### src/rtl/axi_pkg.sv
// Shared AXI read-side types: address/data payload structs, response codes,
// ID widths and the read-arbiter state encoding.
package axi_pkg;

    localparam int AXI_ID_BITS  = 4;
    localparam int AXI_IDX_BITS = 4;
    localparam int AXI_IDS_BITS = AXI_IDX_BITS + AXI_ID_BITS;

    typedef enum logic [1:0] {
        OKAY   = 2'b00,
        DECERR = 2'b11
    } RRESP;

    typedef struct packed {
        logic [31:0] addr;
        logic [7:0]  len;
        logic [2:0]  size;
        logic [1:0]  burst;
    } AddrInfo;

    typedef struct packed {
        logic [31:0] data;
        logic        last;
    } DataInfo;

    localparam int AR_W = $bits(AddrInfo);
    localparam int R_W  = $bits(DataInfo);

    typedef enum logic [1:0] {
        IDLE = 2'b00,
        ADDR = 2'b01,
        DATA = 2'b10
    } ArbState;

endpackage

### src/rtl/rr_pick.sv
// Combinational round-robin selector: first asserted request at or after ptr,
// searching cyclically. Shared by the read and write arbiters.
module rr_pick #(
    parameter int NUM_M = 2,
    parameter int PTR_W = $clog2(NUM_M)
) (
    input  logic [NUM_M-1:0] req,
    input  logic [PTR_W-1:0] ptr,
    output logic [PTR_W-1:0] gnt_idx,
    output logic             any
);

    logic [PTR_W-1:0] w_idx;

    // Walk offsets from farthest to nearest so the closest requester wins.
    always_comb begin
        gnt_idx = ptr;
        w_idx   = '0;
        for (int k = NUM_M - 1; k >= 0; k--) begin
            w_idx = PTR_W'((int'(ptr) + k) % NUM_M);
            if (req[w_idx]) begin
                gnt_idx = w_idx;
            end
        end
    end

    assign any = |req;

endmodule

### src/rtl/axi_read_arbiter.sv
// Round-robin arbiter sharing one AXI read slave port among NUM_M masters;
// one transaction in flight, grant held from AR handshake to the last R beat.
module axi_read_arbiter
    import axi_pkg::*;
#(
    parameter int NUM_M    = 2,
    parameter int IDX_BITS = AXI_IDS_BITS - AXI_ID_BITS
) (
    input  logic                            ACLK,
    input  logic                            ARESET,
    input  logic [NUM_M*AXI_ID_BITS-1:0]    ARID_M,
    input  logic [NUM_M*AR_W-1:0]           AR_M,
    input  logic [NUM_M-1:0]                ARVALID_M,
    output logic [NUM_M-1:0]                ARREADY_M,
    output logic [NUM_M*AXI_ID_BITS-1:0]    RID_M,
    output logic [NUM_M*R_W-1:0]            R_M,
    output logic [NUM_M*2-1:0]              RRESP_M,
    output logic [NUM_M-1:0]                RVALID_M,
    input  logic [NUM_M-1:0]                RREADY_M,
    output logic [IDX_BITS+AXI_ID_BITS-1:0] ARID_S,
    output logic [AR_W-1:0]                 AR_S,
    output logic                            ARVALID_S,
    input  logic                            ARREADY_S,
    input  logic [IDX_BITS+AXI_ID_BITS-1:0] RID_S,
    input  logic [R_W-1:0]                  R_S,
    input  logic [1:0]                      RRESP_S,
    input  logic                            RVALID_S,
    output logic                            RREADY_S
);

    localparam int PTR_W = $clog2(NUM_M);

    ArbState                r_state;
    ArbState                w_state_next;
    logic [PTR_W-1:0]       r_grant;
    logic [PTR_W-1:0]       w_grant_next;
    logic [PTR_W-1:0]       r_rr_ptr;
    logic [PTR_W-1:0]       w_rr_ptr_next;
    logic [PTR_W-1:0]       w_pick;
    logic                   w_any;
    logic                   w_in_addr;
    logic                   w_in_data;
    logic [NUM_M-1:0]       w_sel;
    logic                   w_unused_rid;
    DataInfo                w_r_s;
    logic [AXI_ID_BITS-1:0] w_arid_m [NUM_M];
    logic [AR_W-1:0]        w_ar_m   [NUM_M];

    assign w_r_s = R_S;
    // R is routed by the latched grant; the index field of RID_S is not trusted.
    assign w_unused_rid = ^RID_S[IDX_BITS+AXI_ID_BITS-1:AXI_ID_BITS];

    rr_pick #(
        .NUM_M (NUM_M),
        .PTR_W (PTR_W)
    ) u_rr_pick (
        .req     (ARVALID_M),
        .ptr     (r_rr_ptr),
        .gnt_idx (w_pick),
        .any     (w_any)
    );

    always_ff @(posedge ACLK) begin
        if (ARESET) begin
            r_state  <= IDLE;
            r_grant  <= '0;
            r_rr_ptr <= '0;
        end else begin
            r_state  <= w_state_next;
            r_grant  <= w_grant_next;
            r_rr_ptr <= w_rr_ptr_next;
        end
    end

    always_comb begin
        w_state_next  = r_state;
        w_grant_next  = r_grant;
        w_rr_ptr_next = r_rr_ptr;
        case (r_state)
            IDLE: begin
                if (w_any) begin
                    w_state_next  = ADDR;
                    w_grant_next  = w_pick;
                    w_rr_ptr_next = (w_pick == PTR_W'(NUM_M - 1)) ? '0 : w_pick + 1'b1;
                end
            end
            ADDR: begin
                if (ARREADY_S) begin
                    w_state_next = DATA;
                end
            end
            DATA: begin
                if (RVALID_S && RREADY_S && w_r_s.last) begin
                    w_state_next = IDLE;
                end
            end
            default: w_state_next = IDLE;
        endcase
    end

    always_comb begin
        w_in_addr = (r_state == ADDR);
        w_in_data = (r_state == DATA);
        ARVALID_S = w_in_addr;
        AR_S      = w_in_addr ? w_ar_m[r_grant] : '0;
        ARID_S    = w_in_addr ? {IDX_BITS'(r_grant), w_arid_m[r_grant]} : '0;
        RREADY_S  = w_in_data & RREADY_M[r_grant];
    end

    genvar gi;
    generate
        for (gi = 0; gi < NUM_M; gi++) begin : g_master
            assign w_arid_m[gi] = ARID_M[gi*AXI_ID_BITS +: AXI_ID_BITS];
            assign w_ar_m[gi]   = AR_M[gi*AR_W +: AR_W];
            assign w_sel[gi]    = (r_grant == PTR_W'(gi));

            assign ARREADY_M[gi] = w_in_addr & w_sel[gi] & ARREADY_S;
            assign RVALID_M[gi]  = w_in_data & w_sel[gi] & RVALID_S;
            assign R_M[gi*R_W +: R_W] = (w_in_data & w_sel[gi]) ? w_r_s : '0;
            assign RRESP_M[gi*2 +: 2] = (w_in_data & w_sel[gi]) ? RRESP_S : 2'b00;
            assign RID_M[gi*AXI_ID_BITS +: AXI_ID_BITS] =
                (w_in_data & w_sel[gi]) ? RID_S[AXI_ID_BITS-1:0] : '0;
        end
    endgenerate

endmodule

### config.mk
export PLATFORM = asap7
export DESIGN_NAME = axi_read_arbiter
export DESIGN_NICKNAME = d
export VERILOG_FILES = /design/src/rtl/axi_pkg.sv /design/src/rtl/rr_pick.sv /design/src/rtl/axi_read_arbiter.sv
export SDC_FILE = /design/constraint.sdc
export NUM_CORES = 1
export LEC_CHECK = 0
export BUFFER_PORTS_ARGS = -buffer_cell BUFx2_ASAP7_75t_R
export CAP_MARGIN = 20
export CORE_UTILIZATION = 34
export CORNER = BC
export CTS_CLUSTER_SIZE = 12
export DETAILED_ROUTE_END_ITERATION = 16
export GPL_ROUTABILITY_DRIVEN = 0
export GPL_TIMING_DRIVEN = 1
export PLACE_DENSITY = 0.84
export SKIP_CTS_REPAIR_TIMING = 1
export SLEW_MARGIN = 20
export SYNTH_ARGS = -nofsm -noshare
export SYNTH_HDL_FRONTEND = slang
export SYNTH_HIERARCHICAL = 1
export SYNTH_MINIMUM_KEEP_SIZE = 0
export SYNTH_SLANG_ARGS = --single-unit
### constraint.sdc
# times in ps, capacitances in fF
create_clock -name ACLK -period 205 [get_ports ACLK]
set_clock_uncertainty 5 [all_clocks]
set_input_delay 41 -clock ACLK [delete_from_list [all_inputs] [get_ports ACLK]]
set_output_delay 41 -clock ACLK [all_outputs]
set_load 2 [all_outputs]
After elaboration in Yosys (flattened, before gate mapping)
Cells that the tools add are included.
Widths: inputs -> output; s select.
{ "op_classes": {"addsub": 2, "order_cmp": 4, "eq_ne": 5, "mux": 27, "bitwise": 11, "n_reduce_logical": 6} }
{ "op_table": {"columns": ["op", "n"], "rows": [
  ["$mux 45", 4],
  ["$mux 33", 2],
  ["$mux 4", 5],
  ["$mux 2", 5],
  ["$and 1x1->1", 9],
  ["$mux 1", 9],
  ["$lt 1x2->1 const B", 3],
  ["$pmux 2 s3", 1],
  ["$mux 5", 1],
  ["$ne 2x1->1 const B", 2],
  ["$reduce_and 3->1", 1],
  ["$add 1x1->1 const B", 2],
  ["$eq 2x1->1 const B", 1],
  ["$eq 2x2->1 const B", 1],
  ["$ge 2x2->1 const B", 1],
  ["$logic_and 1x1->1", 2],
  ["$logic_not 2->1", 1],
  ["$ne 2x2->1 const B", 1],
  ["$not 1->2", 1],
  ["$reduce_and 2->1", 1],
  ["$reduce_or 2->1", 1],
  ["$not 1->1", 1]
]} }
{ "totals": {"reg_bits": 4, "input_bits": 149, "out_inout_bits": 137, "wordCells": 58} }

Logic depth before layout (Yosys ltp)
Gate-level depths: netlist of run 1.
{ "logic_depth": {"word_depth": 7, "ltp_mapped": 5, "ltp_nobuf": 5} }

Modules after synthesis
Netlist of run 1, hierarchy kept.
{ "modules_own_cells": {"columns": ["module", "instances", "cells_per_inst", "area_each_um2", "seq_area_each_um2"], "rows": [
  ["axi_read_arbiter", 1, 286, 26.142, 1.166],
  ["rr_pick", 1, 3, 0.306, 0.000]
]} }

Worst setup path before layout of run 1
Ideal clock, no wire load.
{ "synth_path": {"kind": "reg2out", "from": "register r_state[0]", "to": "output port ARID_S[0]", "t_arrival_ps": 122.3, "required_ps": 159.0, "path_slack_ps": 36.7, "stages_incl_launch_ff": 5, "path_buffers": 1, "path_cell_list": "DFFHQNx1 -> INVx1 -> AND2x4 -> BUFx2 -> AND2x2"} }
{ "synth_between": {"elab_chain_len": 2} }
{ "synth_rtl": {"columns": ["element", "line", "text"], "rows": [
  ["start: declaration", "axi_read_arbiter.sv:33", "ArbState r_state;"],
  ["start signal: assignment", "axi_read_arbiter.sv:69", "r_state <= w_state_next;"],
  ["$eq 2x1->1", "axi_read_arbiter.sv:102", "w_in_addr = (r_state == ADDR);"],
  ["named net ARVALID_S", "axi_read_arbiter.sv:22", "output logic ARVALID_S,"],
  ["$mux 5", "axi_read_arbiter.sv:106", "ARID_S = w_in_addr ? {IDX_BITS'(r_grant), w_arid_m[r_grant]} : '0;"],
  ["end: declaration", "axi_read_arbiter.sv:20", "output logic [IDX_BITS+AXI_ID_BITS-1:0] ARID_S,"]
]} }
The timed path passes the listed nets, and every way through them passes these cells.

Final worst setup path of run 1
{ "layout_path": {"from": "register r_state[0]", "to": "output port AR_S[26]"} }
{ "layout_between": {"elab_chain_len": 2} }
{ "layout_rtl": {"columns": ["element", "line", "text"], "rows": [
  ["$eq 2x1->1", "axi_read_arbiter.sv:102", null],
  ["$mux 45", "axi_read_arbiter.sv:105", "AR_S = w_in_addr ? w_ar_m[r_grant] : '0;"],
  ["end: declaration", "axi_read_arbiter.sv:21", "output logic [AR_W-1:0] AR_S,"]
]} }
Every way passes these cells.

==> results.json, run 1 <==
{
  "status": "complete, but fails checks",
  "violations": "setup timing",
  "grt_max_degree": 54,
  "synth-seq-cells": 4,
  "pwr-share-comb": 0.850,
  "syn_area_um2": 26.4,
  "holdPathStages": 2,
  "r2r_cells": 6,
  "tightest_slew_ps": 78.2,
  "dieArea_um2": 117,
  "synth_cells": 289,
  "instances_no_fill": 624,
  "gr-total-overflow": 0,
  "dr.pass1.iters": 2,
  "cap_violations": 0,
  "grt_first_pass_wirelength_um": 1610,
  "m4_length_um": 202,
  "start_kind": "flop",
  "critPathKind": "reg2out",
  "route.detailed.drc": 0,
  "grtUsageTotal": 0.106,
  "syn2layout_area_growth_pct": 86.1,
  "crit_required_ps": 159,
  "htree_levels": 1,
  "whs_ps": 21.0,
  "p_seq_frac": 0.084,
  "slew_viol_final": 0,
  "clkTransAtPathRegs_ps": 7,
  "wirelength_um": 1130,
  "pwr_density_cell_nw_per_um2": 9520,
  "max_slew_margin": 0.756,
  "regToRegSetupSlack_ps": 40,
  "netSwitchingFraction": 0.381,
  "worst_skew_pair.late_latency_ps": 25,
  "rsz0062_at_grt": "yes",
  "netSwitchingPower_uw": 178,
  "rows": 32,
  "cellInternalPower_uw": 290,
  "synth_area_leaders": "AND2x2, AO21x1, DFFHQNx1",
  "peakVddDrop_mv": 2.25,
  "routedWlPerCell_um": 1.82,
  "grt_pass1_vias": 3408,
  "hold_viol_final": 0,
  "crit_path_end_kind": "primary output",
  "synth_most_common_cell": "AND2x2",
  "cts_buffers": 3,
  "async_reset_ff_frac": 0,
  "cp_max_fo": 53,
  "cts.sinks": 4,
  "antenna_cells": 0,
  "cts_tree": "done",
  "num_vias": 3516,
  "holdCritPathClass": "in2reg",
  "root_buffer": "BUFx2",
  "p_leak_nw": 38.8,
  "final_nets": 711,
  "hpwlAfterDp_um": 961,
  "cts.path.max_buffers": 2,
  "setup_ws_ps": -16.7,
  "yosysUniqueCellTypes": 23,
  "start_util": 0.350,
  "post-synth-top-area-fraction": 0.595,
  "seq_area_frac_synth": 0.0441,
  "setup-violations-final": 130,
  "wl_m2_um": 339,
  "synthFlopType": "DFFHQNx1",
  "clkPwrFrac": 0.067,
  "io_pins": 286,
  "period_share": 1.08,
  "portBuffers": 278,
  "period_minus_slack_ps": 222,
  "setup_tns_ps": -1233,
  "drt-initial-drc-count": 97,
  "fmax_ghz": 4.51,
  "vias_per_cell": 5.63,
  "fp.dieH_um": 10.8,
  "syn_area_per_cell_um2": 0.0915,
  "route.m3.wl_um": 452,
  "post-synth-top-area-cell": "AND2x2",
  "fp.dieW_um": 10.8,
  "drive_gt1_frac": 0.879,
  "yosysWarnings": 33,
  "core_area_um2": 75.6,
  "dp_cells": 613,
  "ant_nets": 0,
  "ys_top_cells_by_count": "AND2x2, AO21x1, BUFx2, BUFx3, INVx1",
  "dp_slack_ps": 11.4,
  "fillers": 437,
  "worstPathArrival_ps": 176
}
-- registers in the layout, indices dropped and copies added, names as in the netlist --
| name | count |
|---|---|
| r_rr_ptr | 1 |
| r_state | 2 |
| r_grant | 1 |
-- cells in the final DEF (no fill, tap or decap) --
master / count
AND2x2: 173
AND2x4: 8
AND2x6: 1
AND3x1: 3
AND3x4: 3
AND4x2: 1
AO21x1: 50
AOI21x1: 2
BUFx10: 1
BUFx12f: 1
BUFx2: 279
BUFx3: 8
BUFx4f: 1
BUFx6f: 5
DFFHQNx1: 3
DFFHQNx2: 1
INVx1: 4
INVx2: 3
INVx6: 1
MAJx2: 1
NAND2x1: 2
NOR3x2: 1
OA211x2: 2
OR2x4: 1
OR3x1: 1
OR3x2: 1
TIELOx1: 3
-- layout make-up --
class | instances | area [um2] | share of cell area
Clock buffer | 3 | 0.219 | 0.00444
Inverter | 8 | 0.467 | 0.00948
Multi-Input combinational cell | 250 | 23.2 | 0.472
Sequential cell | 4 | 1.18 | 0.0240
Tap cell | 64 | 1.87 | 0.0379
Tie cell | 3 | 0.131 | 0.00267
Timing Repair Buffer | 292 | 22.1 | 0.450
-- logic make-up after synthesis --
family,count (synthesis),synth area share
AOI/OAI and AO/OA,54,0.183
adders and majority gates,1,0.00496
buffers and inverters,35,0.105
DFF,4,0.0441
other,1,0.00165
and+or+nand+nor,194,0.661
-- stage by stage --
stage                     area, um2   util  power [mW]
after floorplan                26.5      -       0.288
after global placement         47.2  0.624       0.409
after detailed placement       47.2  0.624       0.413
after CTS                      47.4  0.627       0.445
after global routing           49.2  0.651       0.487
final                          49.2  0.651       0.469
-- critical path, cell delays in order (launching register included) --
cell	delay, ps
DFFHQNx1	46
INVx2	11
AND2x6	27
AND2x2	30
BUFx2	15
-- metal layers --
layer | global-route usage | vias up
M3 | 0.186 | 336
M1 | - | 1438
M5 | 0.0656 | 2
M6 | 0 | 0
M2 | 0.194 | 1571
M4 | 0.0784 | 169
M7 | 0 | -
-- power groups by stage --
stage	sequential, mW	combinational [mW]	clock [mW]
after floorplan	0.0380	0.250	0
after global placement	0.0383	0.371	0
after detailed placement	0.0384	0.375	0
after CTS	0.0378	0.376	0.0316
after global routing	0.0393	0.414	0.0334
final	0.0392	0.398	0.0312
-- path summary, 6_finish.rpt --
| path | from | to |
|---|---|---|
| min | ARESET | r_state[0] |
| max reg2reg | r_grant | r_state[1] |
| max | r_state[0] | AR_S[26] |
| min reg2reg | r_rr_ptr | r_rr_ptr |
Power figures use the tool's default switching activity.
==> run 2, diff against run 1 <==
--- a/config.mk
+++ b/config.mk
@@ -14,6 +14,7 @@
 export GPL_ROUTABILITY_DRIVEN = 0
 export GPL_TIMING_DRIVEN = 1
 export PLACE_DENSITY = 0.84
+export SETUP_SLACK_MARGIN = 15.0
 export SKIP_CTS_REPAIR_TIMING = 1
 export SLEW_MARGIN = 20
 export SYNTH_ARGS = -nofsm -noshare
==> run 2 against run 1 <==
The run still ends with setup timing unresolved. Die area stayed put. Sequential share of layout area stayed put. Core utilization stayed put. Global-route usage stayed put. Routed wire length stayed put. Clock power hardly changed. Critical path type unchanged. Largest power group unchanged.
==> results.json, run 2 (synthesis gave the netlist of run 1 again) <==
{
  "htree_levels": 1,
  "cap_violations": 0,
  "dp_cells": 613,
  "route.detailed.drc": 0,
  "vias_per_cell": 5.63,
  "cpLargestDelayFamily": "simple AND/OR/NAND/NOR gates",
  "path_buf_inv": 2,
  "start_kind": "flop",
  "final_area_um2": 49.2,
  "period_minus_slack_ps": 222,
  "max_slew_margin": 0.756,
  "syn2layout_area_growth_pct": 86.1,
  "register_area_um2": 1.18,
  "power_uw": 469,
  "grt_first_pass_wirelength_um": 1610,
  "hold_viol_final": 0,
  "hpwlAfterDp_um": 961,
  "fmax_ghz": 4.51,
  "instances_no_fill": 624,
  "gr-total-overflow": 0,
  "largestRegisters": "r_state: 2 flops, r_grant: 1 flops, r_rr_ptr: 1 flops",
  "crit_end": "AR_S[26]",
  "worstPathArrival_ps": 176,
  "place_area_um2": 47.2,
  "grtUsageTotal": 0.106,
  "dp_slack_ps": 11.4,
  "dr.pass1.iters": 2,
  "cts.path.max_buffers": 2,
  "status": "complete, but fails checks",
  "fp.dieW_um": 10.8,
  "largest_register_ffs": 2,
  "worst_skew_pair.late_latency_ps": 25,
  "grt_max_degree": 54,
  "portBuffers": 278,
  "setup_tns_ps": -1222,
  "num_vias": 3511,
  "use_m4": 0.0784,
  "final_nets": 711,
  "cts_tree": "done",
  "cp_max_fo": 53,
  "rows": 32,
  "period_share": 1.08,
  "holdCritPathClass": "in2reg",
  "r2r_cells": 6,
  "regMostFlops": "r_state",
  "root_buffer": "BUFx2",
  "cts_buffers": 3,
  "slowest_delay_ps": 46,
  "worstSetupStartpoint": "r_state[0]",
  "crit_required_ps": 159,
  "violations": "setup timing",
  "m2_usage": 0.194,
  "rsz0062_at_grt": "yes",
  "fp.dieH_um": 10.8,
  "setup-violations-final": 130,
  "r2r_end": "r_state[1]",
  "setup_ws_ps": -16.8,
  "critPathKind": "reg2out",
  "fillers": 437,
  "ant_nets": 0,
  "pwr_density_cell_nw_per_um2": 9520,
  "r2r_start": "r_grant",
  "layout_commonest_cell": "BUFx2",
  "crit_path_end_kind": "primary output",
  "cp_num_cells": 4,
  "clkTransAtPathRegs_ps": 7,
  "peakVddDrop_mv": 2.25,
  "use_m3": 0.186,
  "p_leak_nw": 38.8,
  "start_util": 0.350,
  "route.m3.wl_um": 452,
  "wl_m2_um": 339,
  "routedWlPerCell_um": 1.82,
  "cts.sinks": 4,
  "m4_length_um": 202,
  "dieArea_um2": 117,
  "tightest_slew_ps": 78.2,
  "antenna_cells": 0,
  "critPathSlowestCell": "DFFHQNx1",
  "multi_input_area_um2": 23.2,
  "slew_viol_final": 0,
  "core_area_um2": 75.6,
  "wirelength_um": 1130,
  "regToRegSetupSlack_ps": 40,
  "drive_gt1_frac": 0.879,
  "grt_pass1_vias": 3408,
  "busiest_layer": "M2",
  "final_cell_mix": "BUFx2, AND2x2, AO21x1",
  "io_pins": 286,
  "path_cells": "INVx2 -> AND2x6 -> AND2x2 -> BUFx2",
  "drt-initial-drc-count": 110
}
run 2: cell counts in the layout (fill, tap and decap cells not counted):
Identical to the previous run, type by type.
run 2: worst min path at each step:
| stage | startpoint | depth (start not counted) | slack [ps] | end |
|---|---|---|---|---|
| finish | ARESET | 2 | 21 | r_state[0] |
| CTS | ARESET | 2 | 21 | r_state[0] |
| global placement | ARESET | 2 | 47 | r_state[0] |
| global route | ARESET | 2 | 21 | r_state[0] |
| detailed placement | ARESET | 2 | 48 | r_state[0] |
| floorplan | ARESET | 1 | 31 | r_state[0] |
run 2: where the power goes:
part / switching (mW) / total [mW] / internal, mW
combinational: 0.162 / 0.398 / 0.236
clock: 0.0119 / 0.0312 / 0.0193
sequential: 0.00418 / 0.0392 / 0.0350
total: 0.178 / 0.469 / 0.290
run 2: cell type report:
cell class	instances	area share
clock buffer	3	0.00444
inverter	8	0.00948
multi-input combinational	250	0.472
sequential	4	0.0240
tap	64	0.0379
tie	3	0.00267
timing repair buffer	292	0.450
run 2: layer usage:
metal,part of all wire,vias to the layer above
M7,0,-
M6,0,0
M5,0.12,2
M4,0.18,169
M3,0.40,333
M2,0.30,1569
M1,-,1438
run 2: metrics by stage:
step	utilization	hold slack, ps
after floorplan	-	30.7
after global placement	0.624	47.4
after detailed placement	0.624	47.8
after CTS	0.627	20.8
after global routing	0.651	20.8
final	0.651	21.0
==> run 3, diff against run 2 <==
==> constraint.sdc (replaced) <==
# times in ps, capacitances in fF
create_clock -name ACLK -period 205 [get_ports ACLK]
set_clock_uncertainty 5 [all_clocks]
set_input_delay 41 -clock ACLK [delete_from_list [all_inputs] [get_ports ACLK]]
set_output_delay 41 -clock ACLK [all_outputs]
set_load 1 [all_outputs]
==> run 3 against run 2 <==
Total power grew 3.1%. Core utilization rose by 6.7 points. Setup slack lost 4.9 ps. Largest cell class unchanged. Count of clock-buffer cells in the layout stayed put. Critical endpoint is now AR_S[2]. Final cell count rose by 1.8%. Sequential share of layout area is 0.25 points lower. Worst hold slack better by 0.62 ps. The flow still finishes with violations (setup timing).
==> results.json, run 3 (synthesis gave the netlist of run 1 again) <==
{
  "status": "complete, but fails checks",
  "violations": "setup timing",
  "setup_ws_ps": -21.6,
  "rsz0062_at_grt": "yes",
  "post-route-util": 0.718,
  "worst_skew_pair.late_latency_ps": 25,
  "cellInternalPower_uw": 307,
  "layout_commonest_cell": "BUFx2",
  "cts.sinks": 4,
  "dp_slack_ps": 12.4,
  "clkTransAtPathRegs_ps": 7,
  "slew_viol_final": 0,
  "period_minus_slack_ps": 227,
  "register_area_um2": 1.17,
  "largestRegisters": "r_state: 2 flops, r_grant: 1 flops, r_rr_ptr: 1 flops",
  "grtUsageTotal": 0.106,
  "fillers": 387,
  "path_buf_inv": 2,
  "critPathKind": "reg2out",
  "portBuffers": 278,
  "fmax_ghz": 4.41,
  "worstHoldStart": "ARESET",
  "regMostFlops": "r_state",
  "ant_nets": 0,
  "grt_first_pass_wirelength_um": 1590,
  "cpLargestDelayFamily": "flip-flops",
  "pwr_density_cell_nw_per_um2": 8890,
  "drt-initial-drc-count": 86,
  "slowest_delay_ps": 43,
  "antenna_cells": 0,
  "cts_tree": "done",
  "holdCritPathClass": "in2reg",
  "cts_buffers": 3,
  "final_cell_mix": "BUFx2, AND2x2, AO21x1",
  "cp_max_fo": 49,
  "rows": 32,
  "p_leak_nw": 45.3,
  "gr-total-overflow": 0,
  "final_nets": 722,
  "start_kind": "flop",
  "netSwitchingPower_uw": 176,
  "hpwlAfterDp_um": 961,
  "fp.dieH_um": 10.8,
  "fp.dieW_um": 10.8,
  "vias_per_cell": 6.00,
  "r2r_start": "r_grant",
  "htree_levels": 1,
  "crit_path_end_kind": "primary output",
  "largest_register_ffs": 2,
  "netSwitchingFraction": 0.364,
  "max_slew_margin": 0.813,
  "r2r_end": "r_state[1]",
  "path_cells": "BUFx10 -> AND2x2 -> AO21x1 -> AND2x4 -> BUFx2",
  "p_seq_frac": 0.079,
  "grt_pass1_vias": 3429,
  "peakVddDrop_mv": 2.22,
  "holdPathStages": 2,
  "clkPwrFrac": 0.065,
  "drive_gt1_frac": 0.879,
  "root_buffer": "BUFx2",
  "crit_required_ps": 159,
  "grt_max_degree": 54,
  "dieArea_um2": 117,
  "critPathSlowestCell": "DFFHQNx1",
  "r2r_cells": 6,
  "start_util": 0.350,
  "cts.path.max_buffers": 2,
  "cap_violations": 0,
  "hold_end": "r_state[0]",
  "hold_viol_final": 0,
  "pwr-share-comb": 0.856,
  "io_pins": 286,
  "worstPathArrival_ps": 181,
  "core_area_um2": 75.6,
  "multi_input_area_um2": 26.3,
  "setup-violations-final": 119,
  "routedWlPerCell_um": 2.05,
  "regToRegSetupSlack_ps": 38,
  "syn2layout_area_growth_pct": 105,
  "wirelength_um": 1300,
  "num_vias": 3809,
  "period_share": 1.11,
  "route.detailed.drc": 0,
  "tightest_slew_ps": 59.7,
  "dr.pass1.iters": 3
}
## run 3: changes by cell type in the layout (fill, tap and decap cells not counted), moves of 2 or more
cell / previous run / this run
AND2x2: 173 / 141
BUFx2: 279 / 261
BUFx3: 8 / 10
AND2x4: 8 / 41
BUFx12f: 1 / 3
BUFx6f: 5 / 23
AND3x4: 3 / 7
## run 3: power groups by stage
stage | logic [mW] | registers [mW] | clock network, mW
final | 0.413 | 0.0382 | 0.0313
after global routing | 0.429 | 0.0384 | 0.0328
after CTS | 0.357 | 0.0379 | 0.0314
after detailed placement | 0.356 | 0.0384 | 0
after global placement | 0.353 | 0.0383 | 0
after floorplan | 0.231 | 0.0380 | 0
## run 3: worst max-delay path by stage
stage,start,to,slack [ps],cells after the start
after floorplan,r_state[1],RID_M[0],39,4
after global placement,r_grant,R_M[60],14,5
after detailed placement,r_grant,R_M[60],12,5
after CTS,r_grant,R_M[60],-16,5
after global routing,r_grant,AR_S[2],-20,5
final,r_grant,AR_S[2],-22,5
## run 3: layer usage
layer	vias up	track usage	routed length, um
M1	1472	-	-
M2	1804	0.198	387
M3	369	0.185	563
M4	164	0.0742	208
M5	0	0.0681	144
M6	0	0	0
M7	-	0	0
## run 3: area by class of cell
type | count | share of cell area
multi-input cells | 257 | 0.485
tie cells | 3 | 0.00242
flip-flops and latches | 4 | 0.0215
repair buffers | 296 | 0.444
well taps | 64 | 0.0344
inverters | 8 | 0.00859
clock buffers | 3 | 0.00403
## run 3: metrics by stage
step	cell area (um2)	setup TNS [ps]	hold WS (ps)	total power [mW]	std cells
CTS	47.4	-1532	21.4	0.426	616
detailed placement	47.2	0	48.3	0.395	613
floorplan	26.5	0	30.7	0.269	291
finish	54.3	-1340	21.6	0.483	635
global placement	47.2	0	47.5	0.391	613
global route	54.3	-1595	21.6	0.500	635
